File: src/rtl/cf_vector_serializer_pkg.sv
// rtl/cf_vector_serializer_pkg.sv - shared encodings, state type and field helpers for the vector serializer
// Optional checksum word: COVERFLOAT_CHECKSUM_EN
package cf_vector_serializer_pkg;

  localparam int WORD_W = 32;
  localparam int OPND_W = 128;

  localparam logic [7:0] FMT_HALF   = 8'h00;
  localparam logic [7:0] FMT_SINGLE = 8'h01;
  localparam logic [7:0] FMT_DOUBLE = 8'h02;
  localparam logic [7:0] FMT_QUAD   = 8'h03;
  localparam logic [7:0] FMT_BF16   = 8'h04;
  localparam logic [7:0] FMT_INT    = 8'h81;
  localparam logic [7:0] FMT_LONG   = 8'h82;
  localparam logic [7:0] FMT_UINT   = 8'hC1;
  localparam logic [7:0] FMT_ULONG  = 8'hC2;
  localparam logic [7:0] FMT_INVAL  = 8'hFF;

  localparam int HDR_FMT_A_LSB   = 24;
  localparam int HDR_FMT_B_LSB   = 16;
  localparam int HDR_FMT_C_LSB   = 8;
  localparam int HDR_FMT_RES_LSB = 0;
  localparam int HDR_RM_LSB      = 8;
  localparam int HDR_FLAGS_LSB   = 0;

  typedef enum logic [3:0] {
    S_IDLE,
    S_HDR0,
    S_HDR1,
    S_HDR2,
    S_OPA,
    S_OPB,
    S_OPC,
    S_RES
`ifdef COVERFLOAT_CHECKSUM_EN
    , S_CSUM
`endif
  } ser_state_e;

  typedef struct packed {
    logic       known;
    logic [2:0] nwords;
  } fmt_info_t;

  function automatic fmt_info_t fmt_num_words(input logic [7:0] fmt);
    fmt_info_t info;
    info.known  = 1'b1;
    info.nwords = 3'd0;
    case (fmt)
      FMT_HALF, FMT_BF16, FMT_SINGLE, FMT_INT, FMT_UINT: info.nwords = 3'd1;
      FMT_DOUBLE, FMT_LONG, FMT_ULONG:                   info.nwords = 3'd2;
      FMT_QUAD:                                          info.nwords = 3'd4;
      FMT_INVAL:                                         info.nwords = 3'd0;
      default:                                           info.known  = 1'b0;
    endcase
    return info;
  endfunction

  // First operand field after cur that has words; present[0]=A .. present[3]=RES.
  function automatic ser_state_e next_field(input ser_state_e cur, input logic [3:0] present);
    ser_state_e nxt;
    int first;
    case (cur)
      S_HDR2:  first = 0;
      S_OPA:   first = 1;
      S_OPB:   first = 2;
      S_OPC:   first = 3;
      default: first = 4;
    endcase
`ifdef COVERFLOAT_CHECKSUM_EN
    nxt = S_CSUM;
`else
    nxt = S_IDLE;
`endif
    for (int i = 3; i >= 0; i--) begin
      if (i >= first && present[i]) begin
        case (i)
          0:       nxt = S_OPA;
          1:       nxt = S_OPB;
          2:       nxt = S_OPC;
          default: nxt = S_RES;
        endcase
      end
    end
    return nxt;
  endfunction

endpackage

File: src/rtl/cf_vector_serializer_if.sv
// rtl/cf_vector_serializer_if.sv - transaction input, word stream output and format error pulse
interface cf_vector_serializer_if;
  logic         in_valid;
  logic         in_ready;
  logic [31:0]  in_op;
  logic [7:0]   in_rm;
  logic [7:0]   in_flags;
  logic [7:0]   in_fmt_a;
  logic [7:0]   in_fmt_b;
  logic [7:0]   in_fmt_c;
  logic [7:0]   in_fmt_res;
  logic [127:0] in_a;
  logic [127:0] in_b;
  logic [127:0] in_c;
  logic [127:0] in_res;
  logic         out_valid;
  logic         out_ready;
  logic [31:0]  out_data;
  logic         out_last;
  logic         fmt_err;

  modport master (
    output in_valid, in_op, in_rm, in_flags, in_fmt_a, in_fmt_b, in_fmt_c, in_fmt_res,
           in_a, in_b, in_c, in_res, out_ready,
    input  in_ready, out_valid, out_data, out_last, fmt_err
  );

  modport slave (
    input  in_valid, in_op, in_rm, in_flags, in_fmt_a, in_fmt_b, in_fmt_c, in_fmt_res,
           in_a, in_b, in_c, in_res, out_ready,
    output in_ready, out_valid, out_data, out_last, fmt_err
  );
endinterface

File: src/rtl/cf_vector_serializer.sv
// rtl/cf_vector_serializer.sv - serializes one FP operation record into a 32-bit word stream
// Optional trailing XOR checksum word: COVERFLOAT_CHECKSUM_EN
module cf_vector_serializer
  import cf_vector_serializer_pkg::*;
(
  input logic                  clk,
  input logic                  reset,
  cf_vector_serializer_if.slave bus
);

  ser_state_e        state_q, state_d;
  logic [1:0]        idx_q, idx_d;
  logic [31:0]       op_q, op_d;
  logic [31:0]       fmts_q, fmts_d;
  logic [15:0]       ctl_q, ctl_d;
  logic [OPND_W-1:0] a_q, a_d, b_q, b_d, c_q, c_d, res_q, res_d;
  logic              fmt_err_q, fmt_err_d;
`ifdef COVERFLOAT_CHECKSUM_EN
  logic [WORD_W-1:0] csum_q, csum_d;
`endif

  fmt_info_t         info_a, info_b, info_c, info_r;
  logic [3:0]        present;
  logic [2:0]        cur_n;
  logic [OPND_W-1:0] cur_opnd;
  logic              in_fmt_bad, accept, xfer, out_valid, out_last;
  logic [WORD_W-1:0] out_data;
  ser_state_e        adv_state;
  logic [1:0]        adv_idx;

  always_comb begin
    info_a  = fmt_num_words(fmts_q[HDR_FMT_A_LSB +: 8]);
    info_b  = fmt_num_words(fmts_q[HDR_FMT_B_LSB +: 8]);
    info_c  = fmt_num_words(fmts_q[HDR_FMT_C_LSB +: 8]);
    info_r  = fmt_num_words(fmts_q[HDR_FMT_RES_LSB +: 8]);
    present = {info_r.nwords != 3'd0, info_c.nwords != 3'd0,
               info_b.nwords != 3'd0, info_a.nwords != 3'd0};
    in_fmt_bad = !fmt_num_words(bus.in_fmt_a).known || !fmt_num_words(bus.in_fmt_b).known ||
                 !fmt_num_words(bus.in_fmt_c).known || !fmt_num_words(bus.in_fmt_res).known;

    accept    = bus.in_valid && (state_q == S_IDLE);
    out_valid = (state_q != S_IDLE);
    xfer      = out_valid && bus.out_ready;

    cur_n    = 3'd0;
    cur_opnd = '0;
    case (state_q)
      S_OPA:   begin cur_n = info_a.nwords; cur_opnd = a_q;   end
      S_OPB:   begin cur_n = info_b.nwords; cur_opnd = b_q;   end
      S_OPC:   begin cur_n = info_c.nwords; cur_opnd = c_q;   end
      S_RES:   begin cur_n = info_r.nwords; cur_opnd = res_q; end
      default: ;
    endcase

    // Word mux is driven only from registered state, so it holds under backpressure.
    out_data = '0;
    case (state_q)
      S_HDR0:                     out_data = op_q;
      S_HDR1:                     out_data = fmts_q;
      S_HDR2:                     out_data = {16'h0, ctl_q};
      S_OPA, S_OPB, S_OPC, S_RES: out_data = cur_opnd[{idx_q, 5'b0} +: WORD_W];
`ifdef COVERFLOAT_CHECKSUM_EN
      S_CSUM:                     out_data = csum_q;
`endif
      default:                    out_data = '0;
    endcase

    adv_state = S_IDLE;
    adv_idx   = 2'd0;
    case (state_q)
      S_HDR0: adv_state = S_HDR1;
      S_HDR1: adv_state = S_HDR2;
      S_HDR2: adv_state = next_field(S_HDR2, present);
      S_OPA, S_OPB, S_OPC, S_RES: begin
        if ({1'b0, idx_q} != cur_n - 3'd1) begin
          adv_state = state_q;
          adv_idx   = idx_q + 2'd1;
        end else begin
          adv_state = next_field(state_q, present);
        end
      end
      default: adv_state = S_IDLE;
    endcase
    out_last = out_valid && (adv_state == S_IDLE);

    state_d   = state_q;
    idx_d     = idx_q;
    op_d      = op_q;
    fmts_d    = fmts_q;
    ctl_d     = ctl_q;
    a_d       = a_q;
    b_d       = b_q;
    c_d       = c_q;
    res_d     = res_q;
    fmt_err_d = 1'b0;
`ifdef COVERFLOAT_CHECKSUM_EN
    csum_d    = csum_q;
`endif
    if (accept) begin
      state_d   = S_HDR0;
      idx_d     = 2'd0;
      op_d      = bus.in_op;
      fmts_d    = {bus.in_fmt_a, bus.in_fmt_b, bus.in_fmt_c, bus.in_fmt_res};
      ctl_d     = {bus.in_rm, bus.in_flags};
      a_d       = bus.in_a;
      b_d       = bus.in_b;
      c_d       = bus.in_c;
      res_d     = bus.in_res;
      fmt_err_d = in_fmt_bad;
`ifdef COVERFLOAT_CHECKSUM_EN
      csum_d    = '0;
`endif
    end else if (xfer) begin
      state_d = adv_state;
      idx_d   = adv_idx;
`ifdef COVERFLOAT_CHECKSUM_EN
      csum_d  = csum_q ^ out_data;
`endif
    end
  end

  always_ff @(posedge clk) begin
    if (reset) begin
      state_q   <= S_IDLE;
      idx_q     <= 2'd0;
      op_q      <= '0;
      fmts_q    <= '0;
      ctl_q     <= '0;
      a_q       <= '0;
      b_q       <= '0;
      c_q       <= '0;
      res_q     <= '0;
      fmt_err_q <= 1'b0;
`ifdef COVERFLOAT_CHECKSUM_EN
      csum_q    <= '0;
`endif
    end else begin
      state_q   <= state_d;
      idx_q     <= idx_d;
      op_q      <= op_d;
      fmts_q    <= fmts_d;
      ctl_q     <= ctl_d;
      a_q       <= a_d;
      b_q       <= b_d;
      c_q       <= c_d;
      res_q     <= res_d;
      fmt_err_q <= fmt_err_d;
`ifdef COVERFLOAT_CHECKSUM_EN
      csum_q    <= csum_d;
`endif
    end
  end

  assign bus.in_ready  = (state_q == S_IDLE);
  assign bus.out_valid = out_valid;
  assign bus.out_data  = out_data;
  assign bus.out_last  = out_last;
  assign bus.fmt_err   = fmt_err_q;

endmodule

File: src/flat_wrapper.sv
// flat-port wrapper written by rule: the top's interface ports become plain ports
module cf_vector_serializer_flat import cf_vector_serializer_pkg::*;
  (clk, reset, bus_in_valid, bus_in_op, bus_in_rm, bus_in_flags, bus_in_fmt_a, bus_in_fmt_b, bus_in_fmt_c, bus_in_fmt_res, bus_in_a, bus_in_b, bus_in_c, bus_in_res, bus_out_ready, bus_in_ready, bus_out_valid, bus_out_data, bus_out_last, bus_fmt_err);
  cf_vector_serializer_if bus_i ();
  input logic clk;
  input logic reset;
  input wire logic [$bits(bus_i.in_valid)-1:0] bus_in_valid;
  input wire logic [$bits(bus_i.in_op)-1:0] bus_in_op;
  input wire logic [$bits(bus_i.in_rm)-1:0] bus_in_rm;
  input wire logic [$bits(bus_i.in_flags)-1:0] bus_in_flags;
  input wire logic [$bits(bus_i.in_fmt_a)-1:0] bus_in_fmt_a;
  input wire logic [$bits(bus_i.in_fmt_b)-1:0] bus_in_fmt_b;
  input wire logic [$bits(bus_i.in_fmt_c)-1:0] bus_in_fmt_c;
  input wire logic [$bits(bus_i.in_fmt_res)-1:0] bus_in_fmt_res;
  input wire logic [$bits(bus_i.in_a)-1:0] bus_in_a;
  input wire logic [$bits(bus_i.in_b)-1:0] bus_in_b;
  input wire logic [$bits(bus_i.in_c)-1:0] bus_in_c;
  input wire logic [$bits(bus_i.in_res)-1:0] bus_in_res;
  input wire logic [$bits(bus_i.out_ready)-1:0] bus_out_ready;
  output wire logic [$bits(bus_i.in_ready)-1:0] bus_in_ready;
  output wire logic [$bits(bus_i.out_valid)-1:0] bus_out_valid;
  output wire logic [$bits(bus_i.out_data)-1:0] bus_out_data;
  output wire logic [$bits(bus_i.out_last)-1:0] bus_out_last;
  output wire logic [$bits(bus_i.fmt_err)-1:0] bus_fmt_err;
  assign bus_i.in_valid = bus_in_valid;
  assign bus_i.in_op = bus_in_op;
  assign bus_i.in_rm = bus_in_rm;
  assign bus_i.in_flags = bus_in_flags;
  assign bus_i.in_fmt_a = bus_in_fmt_a;
  assign bus_i.in_fmt_b = bus_in_fmt_b;
  assign bus_i.in_fmt_c = bus_in_fmt_c;
  assign bus_i.in_fmt_res = bus_in_fmt_res;
  assign bus_i.in_a = bus_in_a;
  assign bus_i.in_b = bus_in_b;
  assign bus_i.in_c = bus_in_c;
  assign bus_i.in_res = bus_in_res;
  assign bus_i.out_ready = bus_out_ready;
  assign bus_in_ready = bus_i.in_ready;
  assign bus_out_valid = bus_i.out_valid;
  assign bus_out_data = bus_i.out_data;
  assign bus_out_last = bus_i.out_last;
  assign bus_fmt_err = bus_i.fmt_err;
  cf_vector_serializer u_core (.clk(clk), .reset(reset), .bus(bus_i));
endmodule
File: config.mk
export PLATFORM = asap7
export DESIGN_NAME = cf_vector_serializer_flat
export DESIGN_NICKNAME = d
export VERILOG_FILES = /design/src/rtl/cf_vector_serializer_pkg.sv /design/src/rtl/cf_vector_serializer_if.sv /design/src/rtl/cf_vector_serializer.sv /design/src/flat_wrapper.sv
export SDC_FILE = /design/constraint.sdc
export NUM_CORES = 1
export LEC_CHECK = 0
export ABC_AREA = 1
export BUFFER_PORTS_ARGS = -buffer_cell BUFx2_ASAP7_75t_R
export CAP_MARGIN = 10
export CORE_ASPECT_RATIO = 0.7
export CORE_MARGIN = 2
export CORE_UTILIZATION = 28
export CORNER = BC
export CTS_BUF_LIST = BUFx4_ASAP7_75t_R
export CTS_CLUSTER_DIAMETER = 8
export DETAILED_ROUTE_END_ITERATION = 6
export PLACE_DENSITY = 0.53
export SETUP_SLACK_MARGIN = 50.0
export SLEW_MARGIN = 20
export SYNTH_ARGS = -nofsm -noshare
export SYNTH_HDL_FRONTEND = slang
export SYNTH_SLANG_ARGS = --single-unit
export TNS_END_PERCENT = 30
File: constraint.sdc
# times in ps, capacitances in fF
create_clock -name clk -period 220 [get_ports clk]
set_input_delay 22 -clock clk [delete_from_list [all_inputs] [get_ports clk]]
set_output_delay 22 -clock clk [all_outputs]
set_load 2 [all_outputs]
==> results of run 1 <==
-- synth_stat cells (2+ instances only) --
cell type / instances / area (um^2)
NOR3x1_ASAP7_75t_R: 7 / 1.12
BUFx6f_ASAP7_75t_R: 4 / 0.583
NOR2x1_ASAP7_75t_R: 112 / 9.80
AO22x1_ASAP7_75t_R: 593 / 77.8
OR4x1_ASAP7_75t_R: 28 / 2.86
AND4x1_ASAP7_75t_R: 3 / 0.306
INVx3_ASAP7_75t_R: 3 / 0.219
NAND3x1_ASAP7_75t_R: 4 / 0.642
AND2x2_ASAP7_75t_R: 30 / 2.62
NAND2x1_ASAP7_75t_R: 64 / 5.60
NOR2x2_ASAP7_75t_R: 8 / 1.17
OA21x2_ASAP7_75t_R: 29 / 2.96
AO21x1_ASAP7_75t_R: 114 / 9.97
OA211x2_ASAP7_75t_R: 10 / 1.17
BUFx2_ASAP7_75t_R: 218 / 15.9
AO221x1_ASAP7_75t_R: 137 / 20.0
AOI21x1_ASAP7_75t_R: 27 / 3.15
DFFHQNx1_ASAP7_75t_R: 598 / 174
AOI22x1_ASAP7_75t_R: 6 / 0.875
AND3x1_ASAP7_75t_R: 43 / 3.76
OAI21x1_ASAP7_75t_R: 34 / 3.97
XOR2x2_ASAP7_75t_R: 2 / 0.321
INVx1_ASAP7_75t_R: 631 / 27.6
AO32x1_ASAP7_75t_R: 76 / 8.86
NAND2x2_ASAP7_75t_R: 8 / 1.17
AOI221x1_ASAP7_75t_R: 5 / 1.02
INVx2_ASAP7_75t_R: 3 / 0.175
OAI22x1_ASAP7_75t_R: 4 / 0.583
BUFx3_ASAP7_75t_R: 5 / 0.437
-- sequential cells by signal, summed over array words and instances (netlist names) --
register	count
u_core.res_q	128
u_core.op_q	32
u_core.a_q	128
u_core.bus.fmt_err	1
u_core.idx_q	2
u_core.ctl_q	16
u_core.c_q	128
u_core.b_q	128
u_core.fmts_q	32
u_core.state_q	3
-- worst min-delay path, stage by stage --
cell	delay (ps)
BUFx2_ASAP7_75t_R	10
BUFx2_ASAP7_75t_R	12
BUFx2_ASAP7_75t_R	12
AO22x1_ASAP7_75t_R	15
-- layer usage --
layer  share of wire [%]  routed length (um)  vias up  GRT usage [%]
M1                     -                   -    15400              -
M2                    33                6190    22600           23.4
M3                    49                9080     3386           21.9
M4                    11                2010      875           3.88
M5                   7.3                1360        8           4.70
M6                 0.016                   3        4         0.0180
M7                 0.080                  15        -         0.0888
-- power breakdown --
| part | internal [mW] | total, mW | switching (mW) |
|---|---|---|---|
| Sequential | 4.82 | 4.98 | 0.165 |
| Clock | 1.50 | 3.13 | 1.63 |
| Combinational | 2.05 | 3.67 | 1.62 |
-- cell type report --
class / count / area, um^2
Timing Repair inverter: 2 / 0.190
Multi-Input combinational cell: 1356 / 164
Tap cell: 283 / 8.25
Timing Repair Buffer: 2889 / 247
Fill cell: 6042 / 705
Inverter: 639 / 28.4
Sequential cell: 598 / 174
Clock inverter: 30 / 1.85
Clock buffer: 136 / 13.9
-- repair_timing --
item | CTS | global route
endpoints found under the setup margin | 634 | 634
hold endpoints to repair | 598 | 598
resized for setup | 202 | 395
setup buffers | 43 | 71
gates cloned | 44 | 67
pin swaps | 44 | 103
hold buffers | 802 | 990
-- metrics by stage --
step | utilization (%) | cells
floorplan | - | 2818
global placement | 33.1 | 3750
detailed placement | 33.1 | 3750
CTS | 39.9 | 4805
global route | 47.5 | 5933
finish | 47.5 | 5933
-- kinds of logic (layout without fill, tap and decap cells) --
logic type	Yosys count	count (layout)	synth area share, %
flops	598	598	45.8
xor+xnor	3	3	0.130
buf+inv	867	3696	11.9
simple gates	312	315	7.80
compound gates	1038	1038	34.4
-- worst max-delay path by stage --
stage | from | to | slack, ps
2_1_floorplan | u_core.state_q[2]$_SDFFE_PP0P_ | bus_out_last | -26
3_3_place_gp | u_core.state_q[2]$_SDFFE_PP0P_ | bus_out_data[16] | -57
3_5_place_dp | u_core.state_q[2]$_SDFFE_PP0P_ | bus_out_data[16] | -59
4_1_cts | u_core.state_q[0]$_SDFFE_PP0P_ | bus_out_data[20] | -158
5_1_grt | u_core.state_q[0]$_SDFFE_PP0P_ | bus_out_last | -169
6_report | u_core.state_q[0]$_SDFFE_PP0P_ | bus_out_data[29] | -153
==> results.md, run 1 <==
Place:
- Summed over all nets, the half-perimeter wirelength after detailed placement is around 12000 um.
- During placement, the flow inserted port buffers numbering 631.
- The minimum setup slack after placement is -59.2 ps.
- Routability-driven placement finished with a final weighted congestion of 0.592.
- The instance area after placement is about 440 um^2.

Worst setup path:
- Walking the worst path, the cells encountered are BUFx3 > NOR2x2 > NAND2x2 > INVx5 > BUFx3 > BUFx6f > AO221x1 > AO221x1 > AO21x1 > AO21x1 > BUFx3.
- The master of the slowest instance on the critical path is DFFHQNx1_ASAP7_75t_R.
- The worst reg2reg path depth is 16.
- In this design, the stage delay of the slowest critical-path cell is around 46 ps.
- Along the worst path, the maximum fanout reaches 9.
- Among the stages of the critical path, the cell type that occurs most often is BUFx3_ASAP7_75t_R.
- Data on the critical path arrives at its endpoint at 351 ps.
- The critical path launch point type is a flip-flop.
- Broken down by cell family, the worst path's largest delay share belongs to compound AO/OA/AOI/OAI gates.
- In this run the critical register-to-register path is launched from u_core.state_q[0]$_SDFFE_PP0P_.
- The total stage count of the critical path is 11.
- For flop-to-flop paths, the worst setup slack is -69 ps.
- The critical setup path kind is flip-flop to output pin.
- STA classifies the critical path endpoint as an output pin.
- The count of buffering cells on the critical path with inverters included is 5.
- STA puts the critical path data required time at around 200 ps.
- The critical register-to-register path endpoint is u_core.c_q[122]$_SDFFE_PP0P_.

Die:
- From left edge to right edge, the die measures 48.1 um.
- The vertical extent of the die is between 30 and 40 um.
- The floorplan step defined a die boundary enclosing roughly 1700 um^2.
- In this run the standard cell core region covers 1340 um^2.
- The count of standard-cell rows is 113.
- During I/O placement, the number of pins put on the boundary was around 630.
- The starting density of the core is roughly 28%.

Routing:
- The remaining routing DRC violations is 0.
- The detail-routed via count per cell is approximately 7.1.
- Across all layers, the routed design uses around 42000 vias.
- After detailed routing, the average wire length per cell comes to between 3 and 4 um.
- The number of DRC violations after detailed-routing iteration 0 is between 800 and 900.
- The remaining antenna violation count is 0.
- For this run, the detailed router's first-pass iteration total came to 4.
- The final routed wirelength across all metal layers is roughly 19000 um.

Synthesis:
- The number of different library cells used by synthesis comes to 41.
- For this run, the leading register cell type out of synthesis is DFFHQNx1_ASAP7_75t_R.
- In the synthesized netlist, the number of instances is roughly 2800.
- The cell area that synthesis handed to floorplanning was 381 um^2.
- For this run, the number of Yosys warnings is 1.
- Counting flops and latches in the post-synthesis netlist gives about 600.
- The share of synthesized area occupied by flip-flops and latches is a little under half.
- The number of nets handed over by synthesis was roughly 3400.
- The synthesized area per cell is roughly 0.14 um^2.
- After synthesis, the share of flip-flops with an asynchronous set or reset is 0%.

STA:
- The final-report max-slew violation count was 0.
- The routed design could run at a clock period as short as ~370 ps.
- At the pin with the least slew margin, the transition time is about 79 ps.
- Setup repair after global routing could not meet its margin everywhere.
- The final number of setup-violating endpoints is ~630.
- The final hold violation count was between 400 and 500.
- After layout, the worst path uses 170% of the clock period.
- The post-route setup TNS is -38522 ps.
- The clock arrives with just under 7 ps of skew.
- In the post-route analysis, the smallest setup slack over all paths is -153 ps.
- The worst-case hold slack is -32.2 ps.
- The fmax is between 2 and 3 GHz.
- Headroom to the max-slew limit came out at 75.3%.

Cells and area:
- Leaving out fill and tap cells, the most frequent cell in the layout is BUFx2_ASAP7_75t_R.
- Compared with the post-synthesis result, the final layout area differs by 67.5%.
- The summed area of non-filler cells in the final layout is about 640 um^2.
- The post-route netlist has between 50% and 60% of its cells at a drive strength greater than 1.
- The repair_antennas step left the layout with diodes totalling 0.
- At the end of the flow, the number of nets in the layout was between 6000 and 7000.
- In the layout the commonest cells are BUFx2_ASAP7_75t_R (2400), INVx1_ASAP7_75t_R (628), DFFHQNx1_ASAP7_75t_R (596).

Power and ir drop:
- The maximum resistive drop on vdd is approximately 6.1 mV.
- The static power due to leakage is 406 nW.
- The overall power after layout is 11.8 mW.
- In this run the power density over the cells is ~18000 nW/um^2.

Clock network:
- The clock tree from TritonCTS is built.
- The total clock sinks is 598.
- The cell sitting at the root of the clock tree is a BUFx4_ASAP7_75t_R.
- The maximum root-to-sink buffer count is 3.
- The number of levels in the clock H-tree is 3.
- The latest clock arrival within the worst-skew pair is 91 ps.
- The number of clock buffers inserted by TritonCTS is around 100.
- Clock-pin slew was measured on the worst setup and hold paths at ~14 ps.

Global route:
- Global routing used 11.0% of the available tracks.
- The remaining global-route overflow is 0.
- The first-pass GRT wire length is roughly 22000 um.
- The maximum number of pins on one net before global-route repair is just under 70.
- The via count of the first global-routing pass is about 31000.

Hold path:
- The worst hold path begins at bus_in_b[127].
- The tightest min-delay check is of the input port to flip-flop type.
- The worst hold path depth is 4.
- The sink of the worst hold path is u_core.b_q[127]$_SDFFE_PP0P_.

Status:
- The final reports fail on hold timing, setup timing.
- The flow ran to the end, but the final reports show violations.

Run:
- The number of violations of the max-capacitance limit is 0.
Note: power is estimated with default switching activity, not from simulation.
==> run 2, diff against run 1 <==
--- a/config.mk
+++ b/config.mk
@@ -17,8 +17,8 @@
 export DETAILED_ROUTE_END_ITERATION = 6
 export PLACE_DENSITY = 0.53
 export SETUP_SLACK_MARGIN = 50.0
+export SKIP_CTS_REPAIR_TIMING = 1
 export SLEW_MARGIN = 20
 export SYNTH_ARGS = -nofsm -noshare
 export SYNTH_HDL_FRONTEND = slang
 export SYNTH_SLANG_ARGS = --single-unit
-export TNS_END_PERCENT = 30
==> run 2 against run 1 <==
The run still ends with hold timing, setup timing unresolved. Largest power group unchanged. Critical path depth is the same. Flip-flop and latch count is the same. Non-clock buffer count shrank 1170. Cell area shrank 17%. Clock-buffer cell count is the same. Sequential share of layout area grew 5.8 points. Critical endpoint is now bus_out_data[28]. Critical path type unchanged. Die area is the same.
==> results.md, run 2 (synthesis gave the netlist of run 1 again) <==
Worst setup path:
- The worst reg2reg path depth is 14 (-2).
- The arrival time at the worst endpoint came to 357 ps (+6 ps).
- The signal on the critical path passes through BUFx3 > NAND2x2 > NOR2x2 > BUFx6f > BUFx10 > BUFx6f > AND2x2 > OR4x1 > OA21x2 > AO221x1 > BUFx2.
- Among all stages on the critical path, the largest delay is contributed by DFFHQNx1_ASAP7_75t_R.
- The maximum cell stage delay along the critical path is 42 ps (-3 ps).
- STA classifies the critical path startpoint as a flip-flop.
- The capturing element type of the critical path is an output pin.
- The critical path's most frequent cell is BUFx6f_ASAP7_75t_R.
- The critical setup path kind is flip-flop to output pin.
- The maximum fanout along the worst path is 27 (+18).
- The required time of the critical path is 198 ps (about the same).

STA:
- The final number of setup-violating endpoints is 630 (-0.47%).
- The final-report max-slew violation count is 0 (unchanged).
- The fmax was 2.64 GHz (-1.7%).
- The post-route setup TNS is -17830 ps (+20692 ps).
- The worst-case hold slack is -54.7 ps (-22.5 ps).
- The final hold violation count is 598 (+34%).
- The transition time at the pin with the least slew margin is 78.4 ps (-0.504 ps).
- The worst slew margin relative to its limit came to 75.5% (+0.16 points).
- The worst setup slack after layout is -159 ps (-6.34 ps).
- The post-route clock skew came to 7.42 ps (+0.470 ps).
- The share of the clock period used by the worst path came to 172% (+2.9 points).
- Setup repair after global routing could not meet its margin everywhere.
- The time the worst path needs with I/O delays and setup is 379 ps (+6.34 ps).

Place:
- The estimated wirelength of the detail-placed design came to 12000 um (unchanged).
- The count of buffers from port buffering came to 631 (unchanged).
- The instance area after placement was 445 um^2 (unchanged).
- The global placement routability congestion was 0.592 (unchanged).

Global route:
- The via count of the first global-routing pass came to 26800 (-14%).
- The maximum number of pins on one net before global-route repair is 69 (unchanged).
- The remaining global-route overflow is 0 (unchanged).
- The total track usage is 10.4% (-0.63 points).
- The first-pass GRT wire length is 20200 um (-7.3%).

Cells and area:
- The summed area of non-filler cells in the final layout is 527 um^2 (-17%).
- The final-stage net count is 5012 (-19%).
- Leaving out fill and tap cells, the most frequent cells in the layout are BUFx2_ASAP7_75t_R (1423), INVx1_ASAP7_75t_R (629), DFFHQNx1_ASAP7_75t_R (596).
- The area taken by flip-flops and latches is 174 um^2 (unchanged).
- The share of cells above drive strength 1 was 44.9% (-14 points).
- The relative area change from synthesis to final layout is 38.4%.
- The diode insertion count for antenna repair is 0 (unchanged).
- The commonest non-fill, non-tap cell in the layout is BUFx2_ASAP7_75t_R.
- The final core area utilization was 39.2% (-8.3 points).
- The combined area of the multi-input logic cells was 162 um^2 (-1.5%).
- The number of filler instances in the final layout is 6471 (+7.1%).

Routing:
- The total M3 wirelength after detailed routing is 7390 um (-19%).
- The final routed wirelength across all metal layers is 15700 um (-16%).
- The detail-routed via count per cell is 7.35 (+3.2%).
- The via count is 35000 (-17%).
- The remaining routing DRC violations is 0 (unchanged).
- The detailed-route wire length per cell is 3.31 um (+5.2%).
- The remaining antenna violation count is 0 (unchanged).
- The M2 layer wirelength in the final routing is 5780 um (-6.7%).
- The routed length on M4 is 1530 um (-24%).
- The number of DRC violations after detailed-routing iteration 0 is 853 (-3.4%).
- The number of optimization iterations in the first detailed-route pass was 4 (unchanged).

Clock network:
- The latest clock arrival within the worst-skew pair is 91 ps (about the same).
- The number of levels in the clock H-tree is 3 (unchanged).
- TritonCTS built the clock tree.
- The number of clock buffers inserted by TritonCTS was 103 (unchanged).
- The clock edge transition at the registers on the reported setup and hold paths is 14 ps (about the same).
- CTS placed an instance of BUFx4_ASAP7_75t_R at the clock tree root.
- The total clock sinks is 598 (unchanged).
- The maximum root-to-sink buffer count is 3 (unchanged).

Die:
- The count of standard-cell rows is 113 (unchanged).
- The area inside the core boundary is 1340 um^2 (unchanged).
- The I/O pin total was 632 (unchanged).
- The starting density of the core is 28.4% (unchanged).
- The vertical extent of the die is 34.9 um (unchanged).
- The horizontal extent of the die is 48.1 um (unchanged).
- The area enclosed by the die boundary is 1680 um^2 (unchanged).

Power and ir drop:
- The power per cell area is 20300 nW/um^2 (+9.9%).
- The maximum resistive drop on vdd is 5.59 mV (-8.3%).
- The part of the total power dissipated in the clock network is 29.0% (+2.4 points).
- The register share of total power was 46.5% (+4.2 points).
- The static power due to leakage is 316 nW (-22%).
- The internal power is 7.62 mW (-9.0%).
- The overall power after layout was 10.7 mW (-9.2%).
- The combinational share of power is 24.4% (-6.8 points).
- The fraction of power spent switching nets is 28.7% (-0.21 points).
- The switching power total came to 3.07 mW (-9.9%).

Run:
- The number of violations of the max-capacitance limit is 0 (unchanged).

Status:
- The final reports fail on hold timing, setup timing.
- The flow ran to the end, but the final reports show violations.

Hold path:
- The worst hold path depth is 2 (-2).
- The type of the worst min-delay path is input port to flip-flop.
[run 2: cell types whose count changed in the layout (fill, tap and decap cells not counted), moves of 7 or more]
cell	delta
BUFx6f_ASAP7_75t_R	-35
BUFx3_ASAP7_75t_R	-27
BUFx2_ASAP7_75t_R	-977
AO22x1_ASAP7_75t_R	+121
BUFx12f_ASAP7_75t_R	-99
BUFx4_ASAP7_75t_R	-18
AO22x2_ASAP7_75t_R	-121
AO221x2_ASAP7_75t_R	-7
AO221x1_ASAP7_75t_R	+7
BUFx4f_ASAP7_75t_R	-13
[run 2: layout make-up]
cell class                 count  share of cell area [%]
sequential                   598                    33.1
timing repair buffer        1719                    26.2
multi-input combinational   1355                    30.7
inverter                     639                    5.38
clock inverter                30                   0.351
tap                          283                    1.57
clock buffer                 136                    2.63
[run 2: worst max-delay path: cells and delay by family, from the launching register on]
family          cells  cell delay [ps]
simple gates        4               61
buf+inv             5               98
compound gates      2               39
flops               1               42
[run 2: power groups by stage]
stage	sequential (mW)	clock, mW	combinational (mW)
global placement	5.11	0	2.13
floorplan	5.10	0	1.37
finish	4.98	3.11	2.61
detailed placement	5.11	0	2.13
global route	4.99	3.28	2.72
CTS	4.98	3.12	2.14
[run 2: metrics by stage]
| stage | setup WS (ps) | std cells |
|---|---|---|
| finish | -159 | 4760 |
| global route | -171 | 4760 |
| CTS | -166 | 3916 |
| detailed placement | -59.2 | 3750 |
| global placement | -57.0 | 3750 |
| floorplan | -25.9 | 2818 |
[run 2: worst paths after layout]
kind | from | to | slack (ps)
setup / recovery | u_core.state_q[0]$_SDFFE_PP0P_ | bus_out_data[28] | -159
hold / removal | bus_in_op[14] | u_core.op_q[14]$_SDFFE_PP0P_ | -55
setup reg to reg | u_core.state_q[0]$_SDFFE_PP0P_ | u_core.idx_q[0]$_SDFFE_PP0P_ | -34
hold reg to reg | u_core.res_q[74]$_SDFFE_PP0P_ | u_core.res_q[74]$_SDFFE_PP0P_ | 43
[run 2: metal layers]
metal  share of wire, %  track usage, %
M5                  6.6            5.44
M4                  9.7            4.69
M2                   37            21.5
M7                    0               0
M3                   47            19.6
M6                    0               0
==> run 3, diff against run 2 <==
--- a/config.mk
+++ b/config.mk
@@ -5,9 +5,10 @@
 export SDC_FILE = /design/constraint.sdc
 export NUM_CORES = 1
 export LEC_CHECK = 0
-export ABC_AREA = 1
 export BUFFER_PORTS_ARGS = -buffer_cell BUFx2_ASAP7_75t_R
 export CAP_MARGIN = 10
+export CELL_PAD_IN_SITES_DETAIL_PLACEMENT = 2
+export CELL_PAD_IN_SITES_GLOBAL_PLACEMENT = 2
 export CORE_ASPECT_RATIO = 0.7
 export CORE_MARGIN = 2
 export CORE_UTILIZATION = 28
@@ -15,7 +16,7 @@
 export CTS_BUF_LIST = BUFx4_ASAP7_75t_R
 export CTS_CLUSTER_DIAMETER = 8
 export DETAILED_ROUTE_END_ITERATION = 6
-export PLACE_DENSITY = 0.53
+export PLACE_DENSITY = 0.72
 export SETUP_SLACK_MARGIN = 50.0
 export SKIP_CTS_REPAIR_TIMING = 1
 export SLEW_MARGIN = 20
==> run 3 against run 2 <==
The run still ends with hold timing, setup timing unresolved. Clock skew fell by 0.44 ps. First-iteration DRC count shrank 12%. Critical endpoint is now bus_out_data[13]. Via count increased by 11%. Critical path type unchanged. Die area grew 3.6%. Setup slack worse by 1.6 ps. Register-to-register slack lost 27 ps. Global-route usage rose by 1.1 points. Combinational power rose by 16%. Power increased by 6.5%.
==> results.md, run 3 <==
Status:
- The run finished, with violations left.
- The checks that failed: hold timing, setup timing.

Routing:
- The via count is 39000 (+11%).
- The final routed wirelength across all metal layers was 19300 um (+23%).
- The detail-routed via count per cell is 7.92 (+7.7%).
- The remaining routing DRC violations is 0 (unchanged).
- The number of DRC violations after detailed-routing iteration 0 came to 751 (-12%).
- The remaining antenna violation count is 0 (unchanged).
- The number of optimization iterations in the first detailed-route pass is 4 (unchanged).
- The detailed-route wire length per cell is 3.92 um (+19%).

Global route:
- The first-pass GRT wire length is 22900 um (+14%).
- The remaining global-route overflow is 0 (unchanged).
- The maximum number of pins on one net before global-route repair is 57 (-17%).
- The via count of the first global-routing pass is 30100 (+12%).
- The total track usage came to 11.5% (+1.1 points).

Worst setup path:
- The required time of the critical path is 198 ps (about the same).
- The critical setup path kind is flip-flop to output pin.
- The arrival time at the worst endpoint is 359 ps (+2 ps).
- On the critical path, the stage with the largest delay is an instance of DFFHQNx3_ASAP7_75t_R.
- The count of buffering cells on the critical path with inverters included is 4 (-1).
- The family of cells with the greatest summed delay on the critical path is buffers and inverters.
- The capturing element type of the critical path is an output pin.
- STA classifies the critical path startpoint as a flip-flop.
- Walking the worst path, the cells encountered are BUFx6f > BUFx3 > BUFx6f > NAND2x1 > OA21x2 > AO21x1 > AO221x1 > AND3x1 > AO221x1 > BUFx2.
- The maximum cell stage delay along the critical path is 54 ps (+12 ps).
- The maximum fanout along the worst path is 16 (-41%).

Synthesis:
- The post-synthesis net count was 3601 (+5.5%).
- The portion of synthesized cell area occupied by the leading cell type was 44.0% (-1.8 points).
- The leading area contributor after synthesis is DFFHQNx1_ASAP7_75t_R.
- After synthesis, the cell types taking the most area are DFFHQNx1_ASAP7_75t_R (44%), AO22x1_ASAP7_75t_R (20%), INVx1_ASAP7_75t_R (6.8%).
- The post-synthesis instance area is 396 um^2 (+4.0%).
- By count the netlist is led by INVx1_ASAP7_75t_R (620), AO22x1_ASAP7_75t_R (615), DFFHQNx1_ASAP7_75t_R (598).
- The share of synthesized registers carrying an async set or reset is 0% (unchanged).
- Among all flip-flop cells after synthesis, the most frequent one is DFFHQNx1_ASAP7_75t_R.
- The number of standard cells after synthesis is 3005 (+6.6%).
- The most numerous cell in the Yosys netlist is INVx1_ASAP7_75t_R.
- The share of synthesized area occupied by flip-flops and latches is 44.0% (-1.8 points).
- The number of distinct library cell variants in the gate-level netlist after synthesis came to 38 (-7.3%).
- The synthesized area per cell came to 0.132 um^2 (-2.4%).
- The number of warnings issued by yosys came to 1 (unchanged).
- The register bit total from synthesis was 598 (unchanged).

STA:
- The transition time at the pin with the least slew margin is 110 ps (+31.4 ps).
- The share of the clock period used by the worst path was 173% (+0.71 points).
- The time the worst path needs with I/O delays and setup is 381 ps (+1.57 ps).
- The fmax came to 2.62 GHz (-0.41%).
- The worst-case hold slack came to -54.5 ps (+0.206 ps).
- Setup repair after global routing could not meet its margin everywhere.
- The final hold violation count was 598 (unchanged).
- The post-route clock skew is 6.99 ps (-0.436 ps).
- The worst setup slack after layout is -161 ps (-1.57 ps).
- The final number of setup-violating endpoints is 632 (+0.32%).
- The final-report max-slew violation count is 0 (unchanged).
- The worst slew margin relative to its limit was 65.7% (-9.8 points).

Power and ir drop:
- The static power due to leakage is 331 nW (+4.8%).
- The internal power was 8.02 mW (+5.2%).
- The maximum resistive drop on vdd came to 6.11 mV (+9.4%).
- The switching power total is 3.37 mW (+9.5%).
- The combinational share of power came to 26.6% (+2.2 points).
- The fraction of power spent switching nets is 29.6% (+0.82 points).
- The power per cell area is 21100 nW/um^2 (+3.9%).
- The register share of total power is 44.1% (-2.4 points).
- The part of the total power dissipated in the clock network is 29.3% (+0.3 points).

Cells and area:
- From synthesis to final layout, the design area changed by 36.3%.
- The share of cells above drive strength 1 is 47.7% (+2.8 points).
- The final-stage net count is 5167 (+3.1%).
- The area taken by flip-flops and latches is 174 um^2 (about the same).
- The number of filler instances in the final layout is 8591 (+33%).
- The number of cells in the finished layout apart from fillers is 4922 (+3.4%).
- The combined area of the multi-input logic cells was 176 um^2 (+8.6%).
- The library cell used most frequently in the layout, excluding fill and tap cells, is BUFx2_ASAP7_75t_R.
- The diode insertion count for antenna repair is 0 (unchanged).
- The top cell types in the final layout, fill and taps aside, are BUFx2_ASAP7_75t_R (1438), INVx1_ASAP7_75t_R (615), AO22x1_ASAP7_75t_R (599).

Die:
- The count of standard-cell rows is 115 (+1.8%).
- The I/O pin total is 632 (unchanged).
- The area enclosed by the die boundary is 1740 um^2 (+3.6%).
- The vertical extent of the die came to 35.5 um (+1.8%).
- The starting density of the core is 28.4% (+0.076 points).
- The horizontal extent of the die is 49.0 um (+1.8%).
- The area inside the core boundary was 1390 um^2 (+3.8%).

Clock network:
- The total clock sinks is 598 (unchanged).
- TritonCTS built the clock tree.
- The latest clock arrival within the worst-skew pair is 91 ps (about the same).
- The cell chosen for the clock root is BUFx4_ASAP7_75t_R.
- The number of levels in the clock H-tree is 3 (unchanged).
- The maximum root-to-sink buffer count is 3 (unchanged).
- The number of clock buffers inserted by TritonCTS is 105 (+1.9%).
- The clock edge transition at the registers on the reported setup and hold paths came to 14 ps (about the same).

Place:
- The number of placed instances with taps included is 3914 (+4.4%).
- The count of buffers from port buffering came to 631 (unchanged).
- The estimated wirelength of the detail-placed design came to 13900 um (+15%).
- The global placement routability congestion is 0.598 (+1.1%).

Hold path:
- The type of the worst min-delay path is input port to flip-flop.

Run:
- The number of violations of the max-capacitance limit came to 0 (unchanged).
==> run 3: changes by cell type after synthesis, sizes merged, moves of 24 or more <==
cell   before  now
AO32       76    5
AND3       44   95
NAND2      72  144
OR4        28    4
OA21       29   81
OA211      10  141
AO221     137   66
OR3         1   31
BUF       228  260
NOR2      120   27
AO21      114  178
==> run 3: path summary, 6_finish.rpt <==
path                            slack [ps]                            from                            to  cells past startpoint
worst max-delay path                  -161  u_core.state_q[1]$_SDFFE_PP0P_              bus_out_data[13]                     10
worst min-delay path                   -55                   bus_in_op[18]  u_core.op_q[18]$_SDFFE_PP0P_                      2
worst max register to register         -61  u_core.state_q[0]$_SDFFE_PP0P_  u_core.idx_q[1]$_SDFFE_PP0P_                     11
worst min register to register          44    u_core.ctl_q[4]$_SDFFE_PP0P_  u_core.ctl_q[4]$_SDFFE_PP0P_                      2
==> run 3: power by group through the flow <==
stage                     clock network [mW]  logic, mW  registers (mW)
after floorplan                            0       1.82            5.10
after detailed placement                   0       2.54            5.14
after global placement                     0       2.53            5.14
final                                   3.34       3.03            5.02
after CTS                               3.32       2.55            5.01
after global routing                    3.51       3.13            5.04
==> run 3: through the flow <==
step	area, um^2	TNS, ps	power (mW)	setup slack, ps	util [%]
floorplan	404	-487	6.92	-16.5	-
global placement	458	-24906	7.67	-61.7	32.9
detailed placement	458	-25273	7.68	-61.1	32.9
CTS	475	-27386	10.9	-167	34.1
global route	540	-33280	11.7	-180	38.8
finish	540	-31101	11.4	-161	38.8
==> run 3: layer usage <==
metal  vias to the layer above  GRT usage, %  wire, um
M7                           -             0         0
M3                        2559          19.8      8710
M4                         648          5.60      1990
M1                       13700             -         -
M5                           6          4.75      1070
M2                       22100          26.6      7530
M6                           0             0         1
==> run 3: cells by family (layout without fill, tap and decap cells) <==
logic type	count (synthesis)	in the layout	synth area share, %
and+or+nand+nor	363	363	8.32
buffers and inverters	882	2511	11.8
AOI/OAI and AO/OA	1162	1162	35.9
DFF	598	598	44.0
==> run 3: area by class of cell <==
class	count	area share, %
Inverter	622	5.06
Clock buffer	158	2.99
Multi-Input combinational cell	1525	32.5
Sequential cell	598	32.3
Timing Repair Buffer	1719	25.4
Tap cell	288	1.55
Clock inverter	12	0.135
